File: src/rtl/sha1_msg_padder.sv
// sha1_msg_padder: turns a 32-bit word message stream into padded SHA-1 512-bit blocks of 16 words
module sha1_msg_padder (
    input  logic        clk,
    input  logic        reset_n,
    input  logic        in_valid,
    output logic        in_ready,
    input  logic [31:0] in_data,
    input  logic        in_last,
    input  logic [2:0]  in_nbytes,
    output logic        out_valid,
    input  logic        out_ready,
    output logic [31:0] out_data,
    output logic [3:0]  out_index,
    output logic        out_first,
    output logic        out_msg_last,
    output logic        busy
);
    localparam logic [2:0] S_DATA   = 3'd0;
    localparam logic [2:0] S_MARK   = 3'd1;
    localparam logic [2:0] S_ZERO   = 3'd2;
    localparam logic [2:0] S_LEN_HI = 3'd3;
    localparam logic [2:0] S_LEN_LO = 3'd4;
    logic [2:0]  state, state_nx, mark_nx, nb;
    logic [3:0]  widx;
    logic [63:0] bitlen;
    logic        len_ok, first_pend, ld_en, acc, load, marker;
    logic [31:0] keep, word_nx;
    // next output word, next state and handshake decode
    always_comb begin
        ld_en    = !out_valid | out_ready;
        in_ready = reset_n && state == S_DATA && ld_en;
        acc      = in_valid && in_ready;
        load     = (state == S_DATA) ? acc : ld_en;
        nb       = (in_nbytes > 3'd4) ? 3'd4 : in_nbytes;
        keep     = ~(32'hFFFF_FFFF >> {nb, 3'b000});
        marker   = (state == S_MARK) || (state == S_DATA && in_last && nb != 3'd4);
        mark_nx  = (widx == 4'd13) ? S_LEN_HI : S_ZERO;
        word_nx  = (state == S_DATA)   ? ((in_last && nb != 3'd4) ? ((in_data & keep) | (32'h8000_0000 >> {nb, 3'b000})) : in_data) :
                   (state == S_MARK)   ? 32'h8000_0000 :
                   (state == S_LEN_HI) ? bitlen[63:32] :
                   (state == S_LEN_LO) ? bitlen[31:0] : 32'h0;
        state_nx = (state == S_DATA)   ? (in_last ? ((nb == 3'd4) ? S_MARK : mark_nx) : S_DATA) :
                   (state == S_MARK)   ? mark_nx :
                   (state == S_ZERO)   ? ((widx == 4'd13 && len_ok) ? S_LEN_HI : S_ZERO) :
                   (state == S_LEN_HI) ? S_LEN_LO : S_DATA;
    end
    // output register, counters and message bookkeeping
    always_ff @(posedge clk) begin
        if (!reset_n) begin
            state        <= S_DATA;
            widx         <= 4'd0;
            bitlen       <= 64'd0;
            len_ok       <= 1'b0;
            first_pend   <= 1'b1;
            out_valid    <= 1'b0;
            out_data     <= 32'd0;
            out_index    <= 4'd0;
            out_first    <= 1'b0;
            out_msg_last <= 1'b0;
            busy         <= 1'b0;
        end else begin
            if (load) begin
                out_valid    <= 1'b1;
                out_data     <= word_nx;
                out_index    <= widx;
                out_first    <= first_pend;
                out_msg_last <= state == S_LEN_LO;
                first_pend   <= state == S_LEN_LO;
                widx         <= widx + 4'd1;
                state        <= state_nx;
            end else if (out_ready) begin
                out_valid <= 1'b0;
            end
            // a marker at 14 leaves no room for the length; the wrap into the next block makes room
            if (load && marker) len_ok <= widx != 4'd14;
            else if (load && state == S_ZERO && widx == 4'd15) len_ok <= 1'b1;
            if (load && state == S_LEN_LO) bitlen <= 64'd0;
            else if (acc) bitlen <= bitlen + (in_last ? {58'd0, nb, 3'b000} : 64'd32);
            busy <= acc | (busy & !(out_valid & out_ready & out_msg_last));
        end
    end
endmodule

File: config.mk
export PLATFORM = ihp-sg13g2
export DESIGN_NAME = sha1_msg_padder
export DESIGN_NICKNAME = d
export VERILOG_FILES = /design/src/rtl/sha1_msg_padder.sv
export SDC_FILE = /design/constraint.sdc
export NUM_CORES = 1
export LEC_CHECK = 0
export BUFFER_PORTS_ARGS = -buffer_cell sg13g2_buf_2
export CELL_PAD_IN_SITES_DETAIL_PLACEMENT = 1
export CELL_PAD_IN_SITES_GLOBAL_PLACEMENT = 2
export CORE_ASPECT_RATIO = 1.25
export CORE_UTILIZATION = 39
export CTS_CLUSTER_SIZE = 6
export DETAILED_ROUTE_END_ITERATION = 7
export GPL_TIMING_DRIVEN = 0
export PLACE_DENSITY = 0.94
export SLEW_MARGIN = 20
export SYNTH_ARGS = -nofsm -noshare
export SYNTH_HDL_FRONTEND = slang
export SYNTH_SLANG_ARGS = --single-unit
File: constraint.sdc
create_clock -name clk -period 2 [get_ports clk]
set_clock_uncertainty 0.05 [all_clocks]
set_input_delay 0.1 -clock clk [delete_from_list [all_inputs] [get_ports clk]]
set_output_delay 0.1 -clock clk [all_outputs]
set_load 0.03 [all_outputs]
# After elaboration in Yosys (flattened, before gate mapping)
# Cells that the tools add are included.
# Widths: inputs -> output; s select.
# totals
elab_cells,72
input_bits,40
ff_bits,113
# op_classes
n_mux,20
n_addsub,2
reduce_logical,18
magnitude_cmp,1
bitwise_logic,9
eq_ne,9
n_shift,2
# ops
op,n
$mux 32,5
$add 64x6->64,1
$shr 32x6->32 const A,2
$and 32x32->32,1
$not 32->32,1
$or 32x32->32,1
$mux 3,5
$logic_and 1x1->1,11
$eq 4x4->1 const B,2
$mux 1,7
$eq 3x2->1 const B,2
$eq 3x3->1 const B,2
$mux 6,1
$add 4x1->4 const B,1
$mux 2,2
$ne 4x4->1 const B,1
$reduce_bool 2->1,2
$and 1x1->1,3
$eq 3x1->1 const B,1
$gt 3x3->1 const B,1
$logic_not 3->1,1
$ne 3x3->1 const B,1
$logic_not 1->1,2
$or 1x1->1,2
3 further kinds,3

# Depth between registers and ports, before layout
# Gate-level depths: netlist (run 1).
# depth
ltp_word,9
mapped_depth,10

# Least setup slack after synthesis (run 1)
# OpenSTA, ideal clock, no wires.
# synth_timing
path_type,register to register
start,register state[2]
end,register bitlen[28]
t_required_ns,1.828
path_slack_ns,0.536
path_stages_with_launch,11
path_buffers,5
period_less_slack_ns,1.464
t_arrival_ns,1.292
cell_sequence,dfrbpq_1 buf_8 or3_1 buf_4 or3_1 buf_4 or4_1 buf_2 buf_4 nor3_2 mux2_1
# synth_via
elab_chain_cells,7
elab_cells_between_ends,8
classes_between,eq/ne: 1; mux: 1; reduce/logical: 6
# synth_lines
item,line_no,source
from (decl),23,"logic [2:0] state, state_nx, mark_nx, nb;"
from (signal assigned),70,state <= state_nx;
$logic_not 3->1,"31, 33",
$logic_and 1x1->1 (2 in a row),31,in_ready = reset_n && state == S_DATA && ld_en;
$logic_and 1x1->1,32,acc = in_valid && in_ready;
$mux 1,33,load = (state == S_DATA) ? acc : ld_en;
$logic_and 1x1->1,77,if (load && state == S_LEN_LO) bitlen <= 64'd0;
$reduce_or 2->1 (no line),-,
to (signal assigned),78,"else if (acc) bitlen <= bitlen + (in_last ? {58'd0, nb, 3'b000} : 64'd32);"
to (decl),25,logic [63:0] bitlen;
# Parallel ways exist; a longest one is shown, timed or not.
# A chain may end at the register's enable or synchronous reset.

# Worst setup path in the final report (run 1)
# layout_timing
start,register state[2]
end,register out_data[7]
# layout_via
elab_chain_cells,5
elab_cells_between_ends,12
classes_between,eq/ne: 3; mux: 5; reduce/logical: 4
# layout_lines
item,line_no,source
$eq 3x3->1 or $logic_not 3->1 (tied branches),-,
$mux 32 or $logic_and 1x1->1 (tied branches),"41, 31",
$mux 32 or $logic_and 1x1->1 (tied branches),"40, 31",
$mux 32 or $logic_and 1x1->1 (tied branches),"39, 32",
$mux 32 or $mux 1 (tied branches),"38, 33",
to (signal assigned),64,out_data <= word_nx;
to (decl),12,"output logic [31:0] out_data,"
# Parallel ways exist; a longest one is shown, timed or not.

==> impl_results.md, run 1 <==
- Avg Synthesized Cell Area: roughly 16 um2
- Most used DFF post-synth: dfrbpq_1
- Core Rows: 50
- Most common cell in the netlist: dfrbpq_1
- Max Used Layer: Metal4
- Fin area: 0.01432 mm2
- Pwr/cell area: 384.0 mW/mm2
- Arrival @ worst endpoint: around 2000 ps
- Max stage delay on crit path: between 150 and 200 ps
- Num ports: 81
- Failing checks: fanout limit
- Minimum clock period: 1915 ps
- Cell area after synthesis: 0.01153 mm2
- Remaining Overflow, GRT: 0
- Overall routing resource usage: 9.912%
- Buf/Inv on CP: 9
- Vias: roughly 6,200
- Crit path top cell by count: buf_2
- Worst setup path class: register to register
- Slowest cell on crit path: dfrbpq_1
- Initial Util: between 30% and 40%
- Worst-path clk slew: 30 ps
- Mux cell area share after synthesis: 1.259%
- Slew margin rel.: 79.64%
- WP data required: 2110 ps
- Tapcells: 0
- RD Place Congestion: 0.5059
- Number of port buffers: 77
- Synthesis warning total: 1
- RSZ-0062 raised after global routing: true
- Final setup viols: 0
- Clk Latency, worst-skew pair: ~300 ps
- Sw power: 1.026 mW
- Fmax: 522.2 MHz
- Filler instances: 2,030
- Setup TNS: 0 ps
- Combinational Power Share: 9.2%
- Ratio of cells with drive above 1 in the final layout: 15.81%
- Synth Instances: 734
- Synth-to-layout area growth: 24.20%
- DIE AREA: 0.04290 mm2
- Part of the Yosys area used for sequential elements: 46.74%
- Length of routed Metal3 wiring: between 10 and 15 mm
- Final core utilization: between 40 and 50%
- Internal power: 4.472 mW
- Register area: between 0.005 and 0.006 mm2
- Largest fanout on the critical path: 8
- XOR/XNOR Fraction of Synth Area: ~1.5%
- Clk buf depth: 2
- Placed Area: 0.01333 mm2
- Initial antenna violation count: 0
- H-Tree Depth: 4
- Largest net degree at the start of global routing: 17
- Top post-synthesis cells by area: dfrbpq_1, a21oi_1, o21ai_1
- NumNets Final: 1,033
- Die extent in y: ~230 um
- Multi-input logic area: 0.005331 mm2
- WL Metal4: 1.526 mm
- Worst-margin pin slew: 510.6 ps
- # DRC: 0
- Synth cell count leaders: dfrbpq_1, a21oi_1, o21ai_1
- Post-DP HPWL: approximately 25 mm
- Final Hold Vio Count: 0
- Post-synthesis compound-gate area fraction: 15.13%
- Max-fanout violation count: 1
- Simple-gate share of the synthesized area: between 20% and 30%
- Part of the power in registers: 56.6%
- Power Total: 5.499 mW
- Largest family of logic cells by synthesized area: simple AND/OR/NAND/NOR gates
- Period utilisation layout: 95.75%
- Hold Crit Class: input port to register
- Clk root buf: buf_8
- Vias in the first global route: 6,475
- CP Cell Sequence: buf_8 -> buf_2 -> nor3_1 -> buf_2 -> buf_2 -> a21oi_1 -> buf_2 -> buf_2 -> buf_2 -> buf_1 -> buf_2 -> nor2_1 -> nor3_1
- Max_cap viols: 0
- Delay-heaviest family, CP: buffers and inverters
- Chip width: ~190 um
- First-pass GRT wire length: roughly 48 mm
- Inserted Clock Buffers: 17
- Leakage: 891.5 nW
- Clock network power share: 34.2%
- Yosys reg bits: 110
- Status: finished with violations
- Cell taking the most area after synthesis: dfrbpq_1
- Wire per inst: 31.54 um
- Setup crit end kind: register
- Core area: 0.02894 mm2
- Number of distinct library cells after synthesis: 32
- CTS tree: built
- Switch share: 18.66%
- ANT cells: 0
- DR vias/cell: 6.270
- DR pass1 iterations: 4
- Clk sinks: 110
- Routed wire length: 31.32 mm
- Final ANT Viol Nets: 0
- Setup WS pre-CTS: -453.2 ps
- Max Slew Vio Count: 0
- Type of origin of the critical path: register
- DRT Metal2 WL: 17.37 mm
- Area share of the largest cell type after synthesis: a little under half
- Setup ws final: between 80 and 90 ps
- DR iter-0 viols: just under 400
- Peak supply drop: 15.84 mV
layout make-up:
type	count	area share (%)
Clock buffer	17	5.232
Sequential cell	110	37.63
Tie cell	110	5.575
Timing Repair Buffer	131	8.577
Inverter	28	1.064
Multi-Input combinational cell	526	37.22
Buffer	69	4.624
Clock inverter	2	0.07602
cell families (layout without fill, tap and decap cells):
group	Yosys count	count (layout)
muxes	8	8
buffers and inverters	97	247
xor gates and xnor gates	12	12
and+or+nand+nor	326	326
other	1	110
DFF	110	110
AOI/OAI and AO/OA	180	180
power by group through the flow:
stage,clock network [mW],logic [mW],registers (mW)
after floorplan,0,0.226,3.20
after global placement,0,0.454,3.14
after detailed placement,0,0.483,3.14
after CTS,1.90,0.499,3.11
after global routing,1.98,0.557,3.12
final,1.88,0.507,3.11
sequential cells by signal, indices dropped and copies added, names as in the netlist:
name / count
busy: 1
widx: 4
out_first: 1
out_msg_last: 1
state: 3
out_index: 4
bitlen: 61
out_data: 32
out_valid: 1
len_ok: 1
first_pend: 1
placed cells by master, fill, tap and decap left out:
master / synthesis / final
a21oi_1: 75 / 75
xor2_1: 4 / 4
or2_1: 1 / 1
a221oi_1: 3 / 3
nand2_1: 44 / 44
nand3b_1: 18 / 18
buf_2: 20 / 118
and3_1: 24 / 24
nor2b_1: 6 / 6
or4_1: 4 / 4
buf_8: 3 / 5
buf_16: 0 / 16
and4_1: 6 / 6
tiehi: 1 / 110
buf_4: 10 / 12
xnor2_1: 8 / 8
nor4_1: 9 / 9
nor3_1: 35 / 34
o21ai_1: 61 / 61
dfrbpq_1: 110 / 110
a21o_1: 12 / 12
nand3_1: 25 / 25
nor4_2: 3 / 3
or3_1: 36 / 36
inv_1: 28 / 30
a22oi_1: 29 / 29
dlygate4sd3_1: 0 / 8
nand4_1: 34 / 34
nor3_2: 2 / 3
mux2_1: 8 / 8
nor2_1: 48 / 48
buf_1: 36 / 58
nand2b_1: 11 / 11
and2_1: 20 / 20
layer usage:
layer   vias to the layer above  track usage, %
Metal4                        0          0.5666
Metal1                     3123               -
Metal5                        -               0
Metal3                      175           13.48
Metal2                     2928           27.35
worst min-delay path, cell delays in order:
cell and delay [ps]:
buf_2 60, nand2_1 30, and3_1 120, nor3_1 40
metrics by stage:
| stage | hold WS, ps | instances |
|---|---|---|
| after floorplan | 214.5 | 843 |
| after global placement | 236.8 | 920 |
| after detailed placement | 241.3 | 963 |
| after CTS | 1.035 | 991 |
| after global routing | 4.271 | 993 |
| final | 29.53 | 993 |
final timing paths:
| kind | end | slack (ps) | cells past startpoint | startpoint |
|---|---|---|---|---|
| setup / recovery | out_data[7]$_SDFFE_PN0P_ | 80 | 13 | state[2]$_SDFFE_PN0P_ |
| hold / removal | out_data[20]$_SDFFE_PN0P_ | 30 | 4 | in_data[20] |
| setup reg to reg | out_data[7]$_SDFFE_PN0P_ | 80 | 13 | state[2]$_SDFFE_PN0P_ |
| hold reg to reg | out_index[0]$_SDFFE_PN0P_ | 250 | 2 | out_index[0]$_SDFFE_PN0P_ |
repair_timing:
| action | CTS | global route |
|---|---|---|
| endpoints found under the hold margin | 7 | 1 |
| endpoints found under the setup margin | 69 | 72 |
| pin swaps | 2 | 3 |
| gates resized for setup | 9 | 17 |
| setup buffers | 2 | 1 |
| hold buffers | 7 | 1 |
No activity file was read; power rests on OpenSTA's default activity.
==> run 2, diff against run 1 <==
==> constraint.sdc (replaced) <==
create_clock -name clk -period 2 [get_ports clk]
set_clock_uncertainty 0.05 [all_clocks]
set_input_delay 0.2 -clock clk [delete_from_list [all_inputs] [get_ports clk]]
set_output_delay 0.2 -clock clk [all_outputs]
set_load 0.03 [all_outputs]
==> run 2 against run 1 <==
Against the previous run:
- the run still ends with fanout limit unresolved
- sequential cell count unchanged
- critical path type unchanged
- highest routed layer unchanged
- power shrank 0.15%
- sequential power barely moved
- sequential share of layout area rose by 0.35 points
- die area did not move
- count of clock-buffer cells in the layout unchanged
- cell count decreased by 0.81%
- cell area shrank 0.91%
- register-to-register slack about the same
==> impl_results.md, run 2 (synthesis results as in run 1) <==
- R2R setup slack: 90 ps
- Core area: just under 0.03 mm2
- Overall routing resource usage: 9.866%
- Setup ws final: around 86 ps
- Hold Path Sink: out_data[31]$_SDFFE_PN0P_
- Worst-path clk slew: 30 ps
- Wire per inst: roughly 32 um
- Routed wire length: 31.13 mm
- Final core utilization: 49.03%
- Max-fanout violation count: 1
- Post-DP HPWL: 24.62 mm
- DR vias/cell: 6.282
- Core Rows: 50
- Number of port buffers: between 70 and 80
- Status: finished with violations
- RSZ-0062 raised after global routing: true
- Initial antenna violation count: 0
- Arrival @ worst endpoint: 2030 ps
- Pwr/cell area: approximately 390 mW/mm2
- Vias: between 6,000 and 7,000
- Delay-heaviest family, CP: buffers and inverters
- Hold Crit Class: input port to register
- Remaining Overflow, GRT: 0
- Slew margin rel.: 79.83%
- Setup crit end kind: register
- Most frequent cells in the layout: buf_2, dfrbpq_1, tiehi
- CTS tree: built
- Vias in the first global route: 6,445
- WP data required: 2110 ps
- Num ports: 81
- Synth-to-layout area growth: 23.07%
- # DRC: 0
- Peak supply drop: 15.83 mV
- Worst setup path class: register to register
- Period utilisation layout: 95.72%
- DR iter-0 viols: 425
- Tapcells: 0
- Largest net degree at the start of global routing: 17
- Failing checks: fanout limit
- Hold path start: reset_n
- Crit path launch: state[2]$_SDFFE_PN0P_
- Worst r2r path cells: 12
- Post-Place Cells: 963
- Final non-filler cell total: 985
- Hold Buf Count CTS: 0
- Critical R2R Capture: bitlen[31]$_SDFFE_PP0P_
- CP Cell Sequence: buf_8 -> buf_2 -> or3_1 -> buf_4 -> or3_1 -> buf_4 -> or4_1 -> buf_2 -> buf_4 -> buf_1 -> or3_1 -> a21oi_1
- Clk sinks: 110
- DR pass1 iterations: 5
- Reg2reg start: state[2]$_SDFFE_PN0P_
- Largest fanout on the critical path: 8
- Inserted Clock Buffers: 17
- Initial Util: 39.84%
- Setup WS pre-CTS: -453.2 ps
- Setup TNS: 0 ps
- Hold depth: 3
- Largest Register: bitlen
- Fmax: approximately 520 MHz
- Hold Slack: roughly 89 ps
- Slowest cell on crit path: or4_1
- Buf/Inv on CP: 7
- Clk buf depth: 2
- DIE AREA: between 0.04 and 0.05 mm2
- Biggest regs: bitlen x61, out_data x32
- Final ANT Viol Nets: 0
- Leakage: 897.0 nW
- H-Tree Depth: 4
- Clk root buf: buf_8
- Type of origin of the critical path: register
- Minimum clock period: 1914 ps
- Worst-margin pin slew: approximately 510 ps
- Most common cell after layout, fill and taps aside: buf_2
- Final setup viols: 0
- Chip width: 188.8 um
- Die extent in y: 227.2 um
- Clk Latency, worst-skew pair: ~300 ps
- ANT cells: 0
- First-pass GRT wire length: ~47 mm
- Ratio of cells with drive above 1 in the final layout: 15.94%
- Max Slew Vio Count: 0
- Final Hold Vio Count: 0
- Max_cap viols: 0
- NumNets Final: 1,025
- Max reg flops: 61
- Max stage delay on crit path: 200 ps
- RD Place Congestion: 0.5059
[run 2: changes by cell type in the layout (fill, tap and decap cells not counted), sizes merged]
cell         delta
dlygate4sd3     -8
[run 2: layer usage]
| layer | wire length (um) | vias up | GRT usage, % |
|---|---|---|---|
| Metal1 | - | 3111 | - |
| Metal2 | 17430 | 2911 | 27.14 |
| Metal3 | 12350 | 166 | 13.48 |
| Metal4 | 1357 | 0 | 0.5666 |
| Metal5 | 0 | - | 0 |
[run 2: tightest hold or removal path: stages]
cell and delay, ps:
buf_1 100, o21ai_1 60, a21oi_1 40
[run 2: worst max-delay path by stage]
stage	endpoint	slack, ps	cells past startpoint
after global routing	bitlen[31]$_SDFFE_PP0P_	-30	12
after floorplan	bitlen[28]$_SDFFE_PP0P_	540	10
after detailed placement	bitlen[58]$_SDFFE_PP0P_	-450	12
after CTS	out_data[22]$_SDFFE_PN0P_	5	9
final	bitlen[31]$_SDFFE_PP0P_	90	12
after global placement	bitlen[42]$_SDFFE_PP0P_	230	7
[run 2: final cells by class]
type | count | area, um2
plain buffers | 69 | 662.3
clock buffers | 17 | 749.3
clock inverters | 2 | 10.89
fillers | 2038 | 14750
inverters | 28 | 152.4
multi-input cells | 526 | 5331
flip-flops and latches | 110 | 5389
tie cells | 110 | 798.3
repair buffers | 123 | 1098
[run 2: per-stage QoR]
step | total power, mW | instance area, um2
after global placement | 3.593 | 13020
after global routing | 5.646 | 14190
after CTS | 5.504 | 14120
after detailed placement | 3.624 | 13330
after floorplan | 3.427 | 12320
final | 5.491 | 14190
[run 2: power by group]
part	switching, mW	internal [mW]	total, mW
Sequential	0.0291	3.08	3.11
Combinational	0.320	0.178	0.498
Clock	0.677	1.20	1.88
[run 2: timing repair]
action | in CTS | in global routing
resized for setup | 9 | 17
setup buffers | 2 | 1
pin swaps | 2 | 3
setup endpoints to repair | 69 | 72
==> run 3, diff against run 2 <==
--- a/config.mk
+++ b/config.mk
@@ -5,12 +5,13 @@
 export SDC_FILE = /design/constraint.sdc
 export NUM_CORES = 1
 export LEC_CHECK = 0
-export BUFFER_PORTS_ARGS = -buffer_cell sg13g2_buf_2
+export BUFFER_PORTS_ARGS = -buffer_cell sg13g2_buf_4
 export CELL_PAD_IN_SITES_DETAIL_PLACEMENT = 1
 export CELL_PAD_IN_SITES_GLOBAL_PLACEMENT = 2
 export CORE_ASPECT_RATIO = 1.25
+export CORE_MARGIN = 30
 export CORE_UTILIZATION = 39
-export CTS_CLUSTER_SIZE = 6
+export CTS_CLUSTER_SIZE = 7
 export DETAILED_ROUTE_END_ITERATION = 7
 export GPL_TIMING_DRIVEN = 0
 export PLACE_DENSITY = 0.94
==> run 3 against run 2 <==
Against the previous run:
- sequential power barely moved
- fmax up 1.8%
- cell count unchanged
- highest routed layer is now Metal5
- the flow still finishes with violations (fanout limit)
- global-route usage is 2.1 points lower
- hold slack worse by 2.9 ps
- sequential share of layout area shrank 1.0 points
- critical path type unchanged
- count of clock-buffer cells in the layout did not move
==> impl_results.md, run 3 (synthesis results as in run 1) <==
- Status: finished with violations
- Failing checks: fanout limit
- Vias: slightly above 6,000
- Die extent in y: 252.2 um
- H-Tree Depth: 4
- Ratio of cells with drive above 1 in the final layout: 15.53%
- Number of port buffers: 77
- NumNets Final: 1,025
- Num ports: 81
- Combinational Power Share: 9.8%
- Peak supply drop: 5.897 mV
- Chip width: 213.8 um
- Largest Register: bitlen
- RSZ-0062 raised after global routing: false
- Clk sinks: 110
- Largest net degree at the start of global routing: 17
- Setup crit end kind: register
- CTS tree: built
- Max reg flops: 61
- Internal power: approximately 4.5 mW
- Hold Slack: roughly 86 ps
- Pwr/cell area: approximately 380 mW/mm2
- R2R setup slack: 120 ps
- Clock network power share: about 34%
- Final core utilization: 50.43%
- # DRC: 0
- Setup ws final: about 120 ps
- DR iter-0 viols: 420
- Worst setup path class: register to register
- First-pass GRT wire length: 47.56 mm
- Hold Crit Class: input port to register
- Hold Buf Count CTS: 0
- Overall routing resource usage: 7.811%
- Clk buf depth: 2
- Most frequent cells in the layout: dfrbpq_1, tiehi, buf_4
- Max Slew Vio Count: 0
- Biggest regs: bitlen x61, out_data x32
- Clk root buf: buf_8
- Final Hold Vio Count: 0
- Final ANT Viol Nets: 0
- Final non-filler cell total: approximately 990
- Wire per inst: 32.28 um
- Slew margin rel.: 79.48%
- DR pass1 iterations: 5
- Inserted Clock Buffers: 17
- Minimum clock period: 1880 ps
- Final setup viols: 0
- Max_cap viols: 0
- DR vias/cell: 6.311
- Post-Place Cells: 963
- Fin area: ~0.015 mm2
- Initial antenna violation count: 0
- Remaining Overflow, GRT: 0
- Core area: 0.02894 mm2
- Initial Util: 39.84%
- DIE AREA: around 0.054 mm2
- Setup TNS: 0 ps
- Post-DP HPWL: roughly 25 mm
- Vias in the first global route: 6,204
- WP data required: 2120 ps
- Routed wire length: 31.79 mm
- Setup WS pre-CTS: -392.7 ps
- Fmax: 531.9 MHz
- Part of the power in registers: 56.5%
- Clk Latency, worst-skew pair: 300 ps
- Worst-margin pin slew: between 500 and 600 ps
- ANT cells: 0
- Power Total: about 5.5 mW
- Placed Area: 0.01375 mm2
- Worst-path clk slew: 30 ps
- Leakage: 879.7 nW
- Synth-to-layout area growth: 26.56%
- Switch share: 18.25%
- Max-fanout violation count: 1
- Type of origin of the critical path: register
- Tapcells: 0
- Arrival @ worst endpoint: approximately 2000 ps
- Sw power: 1.007 mW
- Period utilisation layout: 94.00%
- RD Place Congestion: 0.5200
- Core Rows: 50
- Largest fanout on the critical path: 8
[run 3: cell count changes in the layout (fill, tap and decap cells not counted)]
cell   change
buf_8      -1
buf_1      +4
buf_4     +78
buf_2     -81
[run 3: repair_timing]
| action | in CTS | in global routing |
|---|---|---|
| setup buffers | 2 | 1 |
| setup endpoints to repair | 61 | 72 |
| resized for setup | 8 | 16 |
| pin swaps | 3 | 3 |
[run 3: power by group through the flow]
| stage | Clock, mW | Combinational [mW] | Sequential [mW] |
|---|---|---|---|
| 2_1_floorplan | 0 | 0.226 | 3.20 |
| 3_3_place_gp | 0 | 0.504 | 3.14 |
| 3_5_place_dp | 0 | 0.528 | 3.14 |
| 4_1_cts | 1.89 | 0.537 | 3.11 |
| 5_1_grt | 1.96 | 0.592 | 3.12 |
| 6_report | 1.86 | 0.543 | 3.11 |
[run 3: worst paths after layout]
check,from,endpoint,cells after the start
worst min-delay path,reset_n,out_data[31]$_SDFFE_PN0P_,3
worst max-delay path,state[0]$_SDFFE_PN0P_,out_data[29]$_SDFFE_PN0P_,10
worst max register to register,state[0]$_SDFFE_PN0P_,out_data[29]$_SDFFE_PN0P_,10
worst min register to register,out_data[6]$_SDFFE_PN0P_,out_data[6]$_SDFFE_PN0P_,2
[run 3: final cells by class]
type / instances / area [um2]
fill: 2016 / 14350
multi-input combinational: 526 / 5331
tie: 110 / 798.3
timing repair buffer: 123 / 1502
clock inverter: 2 / 10.89
sequential: 110 / 5389
clock buffer: 17 / 749.3
inverter: 28 / 152.4
buffer: 69 / 660.4
[run 3: worst max-delay path, stage by stage, from the launching register on]
cell      delay [ps]
dfrbpq_1         200
buf_2            100
buf_1            180
and3_1           160
buf_1             90
buf_1            220
buf_1            190
buf_2            190
a22oi_1          140
and3_1           140
nor3_1            80
[run 3: metal layers]
layer / GRT usage (%) / routed length (um)
Metal2: 21.50 / 18410
Metal3: 10.77 / 12470
Metal4: 0 / 868
Metal5: 0 / 49
